### src/rtl/regfile_write_arbiter_if.sv
// Register-file write-port bundle: two valid/ready write requesters, clear
// request/status, and the registered we/waddr/wdata/wsrc outputs.
`default_nettype none

interface regfile_write_arbiter_if #(
  parameter int DATA_W = 16,
  parameter int ADDR_W = 4
);
  logic              req0_valid;
  logic              req0_ready;
  logic [ADDR_W-1:0] req0_addr;
  logic [DATA_W-1:0] req0_data;

  logic              req1_valid;
  logic              req1_ready;
  logic [ADDR_W-1:0] req1_addr;
  logic [DATA_W-1:0] req1_data;

  logic              clear_req;
  logic              busy;

  logic              rf_we;
  logic [ADDR_W-1:0] rf_waddr;
  logic [DATA_W-1:0] rf_wdata;
  logic              rf_wsrc;

  // Requesters and the register file, seen from outside the arbiter.
  modport master (
    output req0_valid, req0_addr, req0_data,
    output req1_valid, req1_addr, req1_data,
    output clear_req,
    input  req0_ready, req1_ready, busy,
    input  rf_we, rf_waddr, rf_wdata, rf_wsrc
  );

  // The arbiter itself.
  modport slave (
    input  req0_valid, req0_addr, req0_data,
    input  req1_valid, req1_addr, req1_data,
    input  clear_req,
    output req0_ready, req1_ready, busy,
    output rf_we, rf_waddr, rf_wdata, rf_wsrc
  );
endinterface

`default_nettype wire

### src/rtl/regfile_write_arbiter.sv
// +--------------------------------------------------------------------------+
// | Module : regfile_write_arbiter                                           |
// | Round-robin owner of the register-file write port with a zeroing sweep   |
// | after reset and on clear_req.                                            |
// | Rev    : 1.1                                                             |
// +--------------------------------------------------------------------------+
`default_nettype none

module regfile_write_arbiter #(
    parameter int DATA_W   = 16,
    parameter int ADDR_W   = 4,
    parameter int NUM_REGS = 16
) (
    input  wire                     clk,
    input  wire                     rst,
    regfile_write_arbiter_if.slave  bus
);

    localparam logic [0:0] c_ST_CLEAR = 1'b0;
    localparam logic [0:0] c_ST_RUN   = 1'b1;

    localparam logic [ADDR_W-1:0] c_LAST_IDX = ADDR_W'(NUM_REGS - 1);

    logic [0:0]        r_state, w_state_next;
    logic [ADDR_W-1:0] r_cnt, w_cnt_next;
    logic              r_last_grant, w_last_grant_next;

    logic              r_rf_we, w_rf_we_next;
    logic [ADDR_W-1:0] r_rf_waddr, w_rf_waddr_next;
    logic [DATA_W-1:0] r_rf_wdata, w_rf_wdata_next;
    logic              r_rf_wsrc, w_rf_wsrc_next;

    logic              w_grant0, w_grant1;

    // A requester wins when alone, or on a tie when it was not granted last.
    always_comb begin
        w_grant0 = 1'b0;
        w_grant1 = 1'b0;
        if (r_state == c_ST_RUN && !bus.clear_req) begin
            w_grant0 = bus.req0_valid && (!bus.req1_valid || r_last_grant);
            w_grant1 = bus.req1_valid && (!bus.req0_valid || !r_last_grant);
        end
    end

    always_comb begin
        w_state_next      = r_state;
        w_cnt_next        = r_cnt;
        w_last_grant_next = r_last_grant;
        w_rf_we_next      = 1'b0;
        w_rf_waddr_next   = r_rf_waddr;
        w_rf_wdata_next   = r_rf_wdata;
        w_rf_wsrc_next    = r_rf_wsrc;

        case (r_state)
            c_ST_CLEAR: begin
                w_rf_we_next    = 1'b1;
                w_rf_waddr_next = r_cnt;
                w_rf_wdata_next = '0;
                w_rf_wsrc_next  = 1'b0;
                if (r_cnt == c_LAST_IDX) begin
                    w_state_next = c_ST_RUN;
                    w_cnt_next   = '0;
                end else begin
                    w_cnt_next = r_cnt + 1'b1;
                end
            end
            c_ST_RUN: begin
                if (bus.clear_req) begin
                    w_state_next = c_ST_CLEAR;
                    w_cnt_next   = '0;
                end else if (w_grant0) begin
                    w_rf_we_next      = 1'b1;
                    w_rf_waddr_next   = bus.req0_addr;
                    w_rf_wdata_next   = bus.req0_data;
                    w_rf_wsrc_next    = 1'b0;
                    w_last_grant_next = 1'b0;
                end else if (w_grant1) begin
                    w_rf_we_next      = 1'b1;
                    w_rf_waddr_next   = bus.req1_addr;
                    w_rf_wdata_next   = bus.req1_data;
                    w_rf_wsrc_next    = 1'b1;
                    w_last_grant_next = 1'b1;
                end
            end
            default: begin
                w_state_next = c_ST_CLEAR;
                w_cnt_next   = '0;
            end
        endcase
    end

    // last_grant resets to 1 so requester 0 wins the first tie.
    always_ff @(posedge clk) begin
        if (rst) begin
            r_state      <= c_ST_CLEAR;
            r_cnt        <= '0;
            r_last_grant <= 1'b1;
            r_rf_we      <= 1'b0;
            r_rf_waddr   <= '0;
            r_rf_wdata   <= '0;
            r_rf_wsrc    <= 1'b0;
        end else begin
            r_state      <= w_state_next;
            r_cnt        <= w_cnt_next;
            r_last_grant <= w_last_grant_next;
            r_rf_we      <= w_rf_we_next;
            r_rf_waddr   <= w_rf_waddr_next;
            r_rf_wdata   <= w_rf_wdata_next;
            r_rf_wsrc    <= w_rf_wsrc_next;
        end
    end

    assign bus.req0_ready = w_grant0;
    assign bus.req1_ready = w_grant1;
    assign bus.busy       = (r_state == c_ST_CLEAR);
    assign bus.rf_we      = r_rf_we;
    assign bus.rf_waddr   = r_rf_waddr;
    assign bus.rf_wdata   = r_rf_wdata;
    assign bus.rf_wsrc    = r_rf_wsrc;

endmodule

`default_nettype wire

### src/flat_wrapper.sv
// flat-port wrapper written by rule: the top's interface ports become plain ports
module regfile_write_arbiter_flat 
#(
    parameter int DATA_W   = 16,
    parameter int ADDR_W   = 4,
    parameter int NUM_REGS = 16
)
  (clk, rst, bus_req0_valid, bus_req0_addr, bus_req0_data, bus_req1_valid, bus_req1_addr, bus_req1_data, bus_clear_req, bus_req0_ready, bus_req1_ready, bus_busy, bus_rf_we, bus_rf_waddr, bus_rf_wdata, bus_rf_wsrc);
  regfile_write_arbiter_if #(.DATA_W(DATA_W), .ADDR_W(ADDR_W)) bus_i ();
  input  wire clk;
  input  wire rst;
  input wire logic [$bits(bus_i.req0_valid)-1:0] bus_req0_valid;
  input wire logic [$bits(bus_i.req0_addr)-1:0] bus_req0_addr;
  input wire logic [$bits(bus_i.req0_data)-1:0] bus_req0_data;
  input wire logic [$bits(bus_i.req1_valid)-1:0] bus_req1_valid;
  input wire logic [$bits(bus_i.req1_addr)-1:0] bus_req1_addr;
  input wire logic [$bits(bus_i.req1_data)-1:0] bus_req1_data;
  input wire logic [$bits(bus_i.clear_req)-1:0] bus_clear_req;
  output wire logic [$bits(bus_i.req0_ready)-1:0] bus_req0_ready;
  output wire logic [$bits(bus_i.req1_ready)-1:0] bus_req1_ready;
  output wire logic [$bits(bus_i.busy)-1:0] bus_busy;
  output wire logic [$bits(bus_i.rf_we)-1:0] bus_rf_we;
  output wire logic [$bits(bus_i.rf_waddr)-1:0] bus_rf_waddr;
  output wire logic [$bits(bus_i.rf_wdata)-1:0] bus_rf_wdata;
  output wire logic [$bits(bus_i.rf_wsrc)-1:0] bus_rf_wsrc;
  assign bus_i.req0_valid = bus_req0_valid;
  assign bus_i.req0_addr = bus_req0_addr;
  assign bus_i.req0_data = bus_req0_data;
  assign bus_i.req1_valid = bus_req1_valid;
  assign bus_i.req1_addr = bus_req1_addr;
  assign bus_i.req1_data = bus_req1_data;
  assign bus_i.clear_req = bus_clear_req;
  assign bus_req0_ready = bus_i.req0_ready;
  assign bus_req1_ready = bus_i.req1_ready;
  assign bus_busy = bus_i.busy;
  assign bus_rf_we = bus_i.rf_we;
  assign bus_rf_waddr = bus_i.rf_waddr;
  assign bus_rf_wdata = bus_i.rf_wdata;
  assign bus_rf_wsrc = bus_i.rf_wsrc;
  regfile_write_arbiter #(.DATA_W(DATA_W), .ADDR_W(ADDR_W), .NUM_REGS(NUM_REGS)) u_core (.clk(clk), .rst(rst), .bus(bus_i));
endmodule
### config.mk
export PLATFORM = asap7
export DESIGN_NAME = regfile_write_arbiter_flat
export DESIGN_NICKNAME = d
export VERILOG_FILES = /design/src/rtl/regfile_write_arbiter_if.sv /design/src/rtl/regfile_write_arbiter.sv /design/src/flat_wrapper.sv
export SDC_FILE = /design/constraint.sdc
export NUM_CORES = 1
export LEC_CHECK = 0
export BUFFER_PORTS_ARGS = -buffer_cell BUFx2_ASAP7_75t_R
export CELL_PAD_IN_SITES_DETAIL_PLACEMENT = 1
export CELL_PAD_IN_SITES_GLOBAL_PLACEMENT = 1
export CORE_ASPECT_RATIO = 1.1
export CORE_MARGIN = 3
export CORE_UTILIZATION = 37
export CORNER = BC
export DETAILED_ROUTE_END_ITERATION = 10
export GPL_TIMING_DRIVEN = 1
export PLACE_DENSITY = 0.9
export SLEW_MARGIN = 25
export SYNTH_ARGS = -nofsm -noshare
export SYNTH_HDL_FRONTEND = slang
export SYNTH_SLANG_ARGS = --single-unit
export TNS_END_PERCENT = 5
### constraint.sdc
# times in ps, capacitances in fF
create_clock -name clk -period 180 [get_ports clk]
set_clock_uncertainty 5 [all_clocks]
set_input_delay 36 -clock clk [delete_from_list [all_inputs] [get_ports clk]]
set_output_delay 36 -clock clk [all_outputs]
set_load 1 [all_outputs]
### Word-level counts from Yosys, hierarchy flattened

Index checks and enable logic that the tools add are counted.

* div/mod/pow operators: 0
* multiplexer cells: 24
* $lt $le $gt $ge: 0
* reductions and logical operators: 12
* add/subtract/negate cells: 1
* shift operators: 0
* $mul: 0
* bitwise logic cells: 2
* equal/unequal tests: 4

Operator list (number)
* $mux 16: 3
* $pmux 16 s2: 1
* $mux 4: 5
* $pmux 4 s2: 2
* $mux 1: 10
* $pmux 1 s2: 3
* $add 4x1->4 const B: 1
* $eq 4x4->1 const B: 1
* $logic_not 1->1: 4
* $ne 2x2->1 const B: 2
* $logic_and 1x1->1: 3
* $ne 3x3->1 const B: 1
* $reduce_and 3->1: 1
* $logic_or 1x1->1: 2
* $not 1->1: 2
* $reduce_and 2->1: 1
* $reduce_bool 2->1: 1

* bits in latches: 0
* memories kept: 0
* bits of input ports: 45
* RAM bits: 0
* bits in read-only memories: 0
* output and inout bits: 25
* word-level logic and storage cells: 50
* flip-flop bits (word level): 28

### Logic depth before layout (Yosys ltp)

Gate-level depths: netlist (run 1).

* depth after elaboration: 8
* depth in mapped cells: 6

### Least setup slack after synthesis (run 1)

No wires, ideal clock.

* kind: register -> register
* from: register u_core.r_state
* to: register u_core.r_rf_wdata[10], in the netlist u_core.bus.rf_wdata[10]
* buffers on the path: 2
* clock period less this slack: 168.7 ps
* cell stages (with the launch flop): 7
* slack: 11.3 ps
* arrival time: 153.6 ps
* cells stage by stage: DFFHQNx1 NOR2x2 OA21x2 BUFx6f BUFx12f AO21x1 OA211x2

* cells in the longest elaborated chain, start to end: 5
* elaborated cells on any way between the ends: 10

Ends and longest elaborated chain
* from (decl): RTL line regfile_write_arbiter.sv:24 `logic [0:0] r_state, w_state_next;`
* from (signal assigned): RTL line regfile_write_arbiter.sv:95 `r_state <= c_ST_CLEAR;`
* from (signal assigned): RTL line regfile_write_arbiter.sv:103 `r_state <= w_state_next;`
* $logic_and 1x1->1: RTL line regfile_write_arbiter.sv:39 `if (r_state == c_ST_RUN && !bus.clear_req) begin`
* $mux 1: RTL line regfile_write_arbiter.sv:39
* $mux 16: RTL line regfile_write_arbiter.sv:71 `end else if (w_grant0) begin`
* $mux 16: RTL line regfile_write_arbiter.sv:68 `if (bus.clear_req) begin`
* $pmux 16 s2: RTL line regfile_write_arbiter.sv:54 `case (r_state)`
* to (signal assigned): RTL line regfile_write_arbiter.sv:108 `r_rf_wdata <= w_rf_wdata_next;`
* to (decl): RTL line regfile_write_arbiter.sv:30 `logic [DATA_W-1:0] r_rf_wdata, w_rf_wdata_next;`

Several ways; a longest one is shown, not always the timed one. The select of a mux whose other input is x is not followed.
A chain may end at the register's enable or synchronous reset.

### Final worst setup path (run 1)

* from: register u_core.r_state
* to: output bus_req0_ready

* cells in the longest elaborated chain, start to end: 2

Ends and longest elaborated chain
* $logic_and 1x1->1: RTL line regfile_write_arbiter.sv:39
* $mux 1: RTL line regfile_write_arbiter.sv:39
* to (decl): RTL line flat_wrapper.sv:19 `output wire logic [$bits(bus_i.req0_ready)-1:0] bus_req0_ready;`

Every way passes these cells.

==> results by group, run 1 <==
Routing
  – Avg WL per Cell: 2.23 um
  – Total number of vias: 2048
  – Drt total wl: 732 um
  – Drt pass-1 iters: 4
  – Post-DRT Antenna Nets: 0
  – Vias per cell: 6.24
  – # DRC: 0
  – Initial drt markers: 34

Die
  – I/O Pins: 70
  – Chip height: 14.3 um
  – Die Wd: 13.6 um
  – Initial Util: 39.5%
  – Die area: 194 sq um
  – Rows: 29
  – Core Box Area: 58.8 sq um

Worst hold path
  – Worst min path class: in -> reg

STA
  – Max_slew headroom: 83.9%
  – Fin crit period: 194 ps
  – Slew @ Worst Pin: 51.7 ps
  – Max Freq: 5160 MHz
  – Period utilization: 108%
  – Final setup viols: 3
  – Worst Setup Slack, final: -13.6 ps
  – Hold Vio Cnt, Final: 0
  – RSZ-0062 raised after global routing: true
  – Max Slew Vio Count: 0
  – Hold_ws: 7.79 ps

Pwr
  – Internal Power: 0.000307 W
  – Logic gate share of total power: 14.4%
  – Leakage: 21.3 nW
  – Reg power frac: 58.6%
  – Worst vdd ir: 3.74 mV
  – Clock Power Share: 27.0%
  – Sw frac: 24.7%
  – Sw Pwr: 0.000101 W
  – PD cells: 13200 nW/um^2

Critical path
  – Startpoint types: flip-flop
  – Crit Path Class: reg -> out
  – Worst Path Required: 139 ps
  – Worst-path fanout max: 3
  – Worst Path Arrival: 153 ps
  – Crit. End Element: primary output

Cells and area
  – Fraction of layout cells with a size suffix above 1: 47.0%
  – # nets final: 316
  – Multi-input gate area: 12.0 sq um
  – Most frequent cells in the layout: BUFx2 (70), AO21x1 (38), DFFHQNx1 (28), INVx1 (26), AND4x1 (20)
  – Filler Cell Count: 454
  – Final non-filler cell area: 30.9 sq um
  – Commonest non-fill, non-tap cell in the layout: BUFx2
  – Area growth, synth to finish: 32.8%
  – Ant. Diodes: 0
  – Flip-flop and latch area: 8.16 sq um

Logic synthesis
  – Synth area leaders: DFFHQNx1 (35%), AO21x1 (14%), OA211x2 (9.5%), AND4x1 (8.8%), INVx1 (5.1%)
  – Avg Cell Area, Syn: 0.119 sq um
  – Cell area after synthesis: 23.2 sq um
  – Post-Syn Instances: 196
  – Synthesized net count: 241
  – Post-synthesis cell type count: 25
  – Post-synthesis sequential area ratio: 35.2%
  – Top-area cell type share of the netlist area: 35.2%
  – Ys Warns: 1
  – Synthesis-stage register bit count: 28
  – Cell taking the most area after synthesis: DFFHQNx1

Global routing
  – GR Util M4: 2.79%
  – M3 Use GR: 8.06%
  – Total congestion overflow: 0
  – Gr busiest metal: M3
  – Largest net degree at the start of global routing: 21
  – GRT M2 Usage: 7.83%
  – GR Util All Layers: 4.46%
  – Vias in the first global route: 2049
  – Global-route wire length before repair: 1090 um

CTS
  – Deepest clock path buffer count: 2
  – CTS root buf: BUFx2
  – Worst-path clk slew: 35 ps
  – Worst skew pair latency: 39 ps
  – Clock tree sinks: 28
  – CTS H-tree depth: 1
  – CTS tree: built
  – Hold Buf Count CTS: 0
  – Total CTS buffers: 3

Placement
  – Area after DPL: 29.5 sq um
  – RD Place Congestion: 0.506
  – PortBufs: 69
  – Half-perimeter wire length after placement: 596 um

Outcome
  – Status: complete, but fails checks
  – Failing checks: negative setup slack

Flow run
  – Max-Cap Viols: 0
flip-flops by register name, summed over array words and instances, names as in the netlist:
register,flops
u_core.bus.rf_waddr,4
u_core.r_cnt,4
u_core.bus.rf_wsrc,1
u_core.bus.rf_wdata,16
u_core.bus.rf_we,1
u_core.r_last_grant,1
u_core.r_state,1
stage by stage:
stage	setup TNS, ps	util, %	setup slack (ps)	std cells	total power, W
final	-26.1	52.5	-13.6	328	0.000408
after global routing	-47.2	52.5	-20.9	328	0.000417
after CTS	-24.5	52.3	-12.4	328	0.000409
after detailed placement	0	50.2	10.9	316	0.000307
after global placement	0	50.2	12.8	316	0.000306
after floorplan	0	-	11.3	196	0.000278
logic make-up (layout without fill, tap and decap cells):
family	Yosys count	count (layout)	share of synthesized area, %
AOI/OAI and AO/OA	73	73	32.1
and+or+nand+nor	45	45	18.8
buffers and inverters	50	124	13.9
DFF	28	28	35.2
critical path, stage by stage (launching register included):
cell	delay, ps
DFFHQNx1	51
NOR2x2	14
NAND3x2	16
BUFx6f	15
INVx2	4
BUFx3	12
power by group through the flow:
stage / Sequential, W / Combinational, W / Clock, W
after CTS: 0.000239 / 0.0000592 / 0.000111
after floorplan: 0.000247 / 0.0000309 / 0
final: 0.000239 / 0.0000588 / 0.000110
after detailed placement: 0.000248 / 0.0000588 / 0
after global placement: 0.000248 / 0.0000581 / 0
after global routing: 0.000239 / 0.0000617 / 0.000117
per-layer routing:
metal	share of wire, %	vias to the layer above	wire length [um]
M7	0	-	0
M6	0	0	0
M5	13	0	92
M4	13	46	96
M3	42	125	311
M2	32	1044	232
M1	-	833	-
timing repair:
item                                    in CTS  in global routing
endpoints found under the setup margin       2                 18
gates resized for setup                      7                  4
cloned                                       2                  0
pin swaps                                    2                  0
setup buffers                                6                  0
worst paths after layout:
path / from / end / slack, ps / depth (start not counted)
max reg2reg: u_core.r_state / u_core.bus.rf_wdata[5] / 6 / 6
max: u_core.r_state / bus_req0_ready / -14 / 5
min: bus_req1_addr[2] / u_core.bus.rf_waddr[2] / 8 / 3
min reg2reg: u_core.bus.rf_waddr[0] / u_core.bus.rf_waddr[0] / 40 / 2
cell usage after synthesis:
library cell   n
BUFx2         16
OR2x2          2
AO21x1        38
NOR2x1         3
AOI21x1        5
OAI22x1        1
AO22x1         1
OR3x1          8
BUFx6f         2
AND2x2         3
AND3x1         2
NOR2x2         1
OA211x2       19
INVx2          1
AND4x1        20
OR4x1          1
DFFHQNx1      28
INVx1         27
AOI211x1       1
OAI21x1        5
OA21x2         3
BUFx12f        1
NAND3x1        1
BUFx3          3
NAND2x1        4
layout make-up:
type,count,area share (%)
inverters,28,4.11
clock buffers,4,1.09
well taps,58,5.48
repair buffers,92,24.1
flip-flops and latches,28,26.5
multi-input cells,118,38.8
Note: power is estimated with default switching activity, not from simulation.
==> inputs of run 2 (changes only) <==
- ABC_AREA: unset -> 1
- CORE_MARGIN: 3 -> 1.2
- CORE_UTILIZATION: 37 -> 38
==> results by group, run 2 <==
STA
  – Slew @ Worst Pin: 43.8 ps (was 51.7 ps)
  – Period utilization: 103% (was 108%)
  – Max_slew headroom: 86.3% (was 83.9%)
  – Hold_ws: 4.63 ps (was 7.79 ps)
  – Max Slew Vio Count: 0 (unchanged)
  – Fin crit period: 185 ps (was 194 ps)
  – Max Freq: 5410 MHz (was 5160 MHz)
  – Final setup viols: 3 (unchanged)
  – Worst Setup Slack, final: -4.92 ps (was -13.6 ps)
  – Hold Vio Cnt, Final: 0 (unchanged)
  – RSZ-0062 raised after global routing: true (unchanged)

Cells and area
  – Area growth, synth to finish: 31.5% (was 32.8%)
  – Final Non-Filler Cells: 360 (was 328)
  – Fraction of layout cells with a size suffix above 1: 36.9% (was 47.0%)
  – Ant. Diodes: 0 (unchanged)
  – Commonest non-fill, non-tap cell in the layout: BUFx2 (unchanged)
  – # nets final: 345 (was 316)
  – Most frequent cells in the layout: BUFx2 (70), INVx1 (49), OAI21x1 (42), DFFHQNx1 (28), AOI21x1 (27) (was BUFx2 (70), AO21x1 (38), DFFHQNx1 (28), INVx1 (26), AND4x1 (20))
  – Max reg flops: 16 (unchanged)

Logic synthesis
  – Top-area cell type share of the netlist area: 31.9% (was 35.2%)
  – Ys flop type: DFFHQNx1 (unchanged)
  – Synth top cells by count: INVx1 (50), OAI21x1 (42), DFFHQNx1 (28) (was AO21x1 (38), DFFHQNx1 (28), INVx1 (27))
  – Cell area after synthesis: 25.6 sq um (was 23.2 sq um)
  – Post-synthesis cell type count: 21 (was 25)
  – Count leader, synth: INVx1 (was AO21x1)
  – Synth area leaders: DFFHQNx1 (32%), OAI21x1 (19%), AOI21x1 (12%), NAND2x1 (8.9%), INVx1 (8.6%) (was DFFHQNx1 (35%), AO21x1 (14%), OA211x2 (9.5%), AND4x1 (8.8%), INVx1 (5.1%))
  – Post-Syn Instances: 213 (was 196)
  – Avg Cell Area, Syn: 0.120 sq um (was 0.119 sq um)
  – Synthesized net count: 258 (was 241)
  – Post-synthesis sequential area ratio: 31.9% (was 35.2%)
  – Cell taking the most area after synthesis: DFFHQNx1 (unchanged)
  – Ys async rst share: 0% (unchanged)
  – Synthesis-stage register bit count: 28 (unchanged)
  – Ys Warns: 1 (unchanged)

CTS
  – Worst-path clk slew: 35 ps (about the same)
  – Worst skew pair latency: 39 ps (about the same)
  – CTS tree: built (unchanged)
  – Clock tree sinks: 28 (unchanged)
  – CTS H-tree depth: 1 (unchanged)
  – CTS root buf: BUFx2 (unchanged)
  – Total CTS buffers: 3 (unchanged)
  – Hold Buf Count CTS: 0 (unchanged)
  – Deepest clock path buffer count: 2 (unchanged)

Placement
  – PortBufs: 69 (unchanged)
  – Post-Place Setup Slack: 4.23 ps (was 10.9 ps)
  – Half-perimeter wire length after placement: 497 um (was 596 um)
  – RD Place Congestion: 0.509 (was 0.506)
  – Placed cells: 350 (was 316)

Routing
  – Total number of vias: 2032 (was 2048)
  – Wl on M2: 220 um (was 232 um)
  – Initial drt markers: 44 (was 34)
  – Avg WL per Cell: 1.68 um (was 2.23 um)
  – # DRC: 0 (unchanged)
  – Post-DRT Antenna Nets: 0 (unchanged)
  – M3 wire len: 295 um (was 311 um)
  – Uppermost layer routed: M5 (unchanged)
  – Vias per cell: 5.64 (was 6.24)
  – Total length of routed M4 wires: 59 um (was 96 um)
  – Drt total wl: 606 um (was 732 um)
  – Drt pass-1 iters: 2 (was 4)

Die
  – Initial Util: 39.3% (was 39.5%)
  – Rows: 31 (was 29)
  – Chip height: 11.0 um (was 14.3 um)
  – Die Wd: 10.2 um (was 13.6 um)
  – Die area: 112 sq um (was 194 sq um)
  – I/O Pins: 70 (unchanged)
  – Core Box Area: 65.1 sq um (was 58.8 sq um)

Flow run
  – Max-Cap Viols: 0 (unchanged)

Global routing
  – Largest net degree at the start of global routing: 23 (was 21)
  – GR Util All Layers: 6.74% (was 4.46%)
  – Total congestion overflow: 0 (unchanged)
  – Vias in the first global route: 2129 (was 2049)
  – Global-route wire length before repair: 979 um (was 1090 um)

Pwr
  – Worst vdd ir: 3.70 mV (was 3.74 mV)
  – PD cells: 11800 nW/um^2 (was 13200 nW/um^2)
  – Leakage: 21.8 nW (was 21.3 nW)
  – Power Total: 0.000398 W (was 0.000408 W)

Critical path
  – Startpoint types: flip-flop (unchanged)
  – Worst Path Required: 139 ps (about the same)
  – Worst-path fanout max: 4 (was 3)
  – Crit Path Class: reg -> out (unchanged)
  – Crit. End Element: primary output (unchanged)
  – Worst Path Arrival: 144 ps (was 153 ps)

Outcome
  – Failing checks: negative setup slack (unchanged)
  – Status: complete, but fails checks (unchanged)

Worst hold path
  – Worst min path class: in -> reg (unchanged)
## run 2: critical path, stage by stage, from the launching register on
cell      delay, ps
DFFHQNx1         51
NOR2x2           20
NAND2x2          13
INVx1             7
BUFx3            13
## run 2: what timing repair did
action                     CTS  global route
gates resized for setup      4             2
setup buffers                8             0
pin swaps                    4             3
setup endpoints to repair    2            22
## run 2: per-stage QoR
stage	TNS, ps	utilization [%]	area (sq um)
floorplan	-99.5	-	25.6
global placement	0	50.1	32.6
detailed placement	0	50.1	32.6
CTS	-6.80	51.6	33.6
global route	-134	51.7	33.6
finish	-10.0	51.7	33.6
## run 2: logic make-up (layout without fill, tap and decap cells)
group | Yosys count | in the layout | share of synthesized area [%]
AOI/OAI and AO/OA | 78 | 78 | 35.4
DFF | 28 | 28 | 31.9
buffers and inverters | 62 | 147 | 15.3
and+or+nand+nor | 45 | 45 | 17.3
## run 2: worst paths after layout
| path | start | endpoint | slack [ps] | cells after the start |
|---|---|---|---|---|
| setup / recovery | u_core.r_state | bus_req1_ready | -5 | 4 |
| hold / removal | bus_req0_data[5] | u_core.bus.rf_wdata[5] | 5 | 3 |
| setup reg to reg | u_core.r_state | u_core.bus.rf_waddr[0] | -1 | 9 |
| hold reg to reg | u_core.bus.rf_waddr[3] | u_core.bus.rf_waddr[3] | 44 | 3 |
## run 2: power breakdown
group	leakage [nW]	internal [W]	total, W	switching [W]
sequential	4.55	0.000237	0.000240	0.00000321
combinational	17.1	0.0000307	0.0000643	0.0000336
clock	0.130	0.0000231	0.0000940	0.0000710
total	21.8	0.000291	0.000398	0.000108
## run 2: final cells by class
cell class / count / area [sq um]
flip-flops and latches: 28 / 8.16
clock buffers: 3 / 0.219
well taps: 62 / 1.81
repair buffers: 92 / 7.48
inverters: 52 / 2.41
fillers: 520 / 31.5
multi-input cells: 123 / 13.5
## run 2: per-layer routing
layer  GRT usage (%)  up-vias
M7                 0        -
M1                 -      833
M3              14.0      113
M6                 0        0
M5              2.21        0
M2              14.0     1055
M4              2.37       31
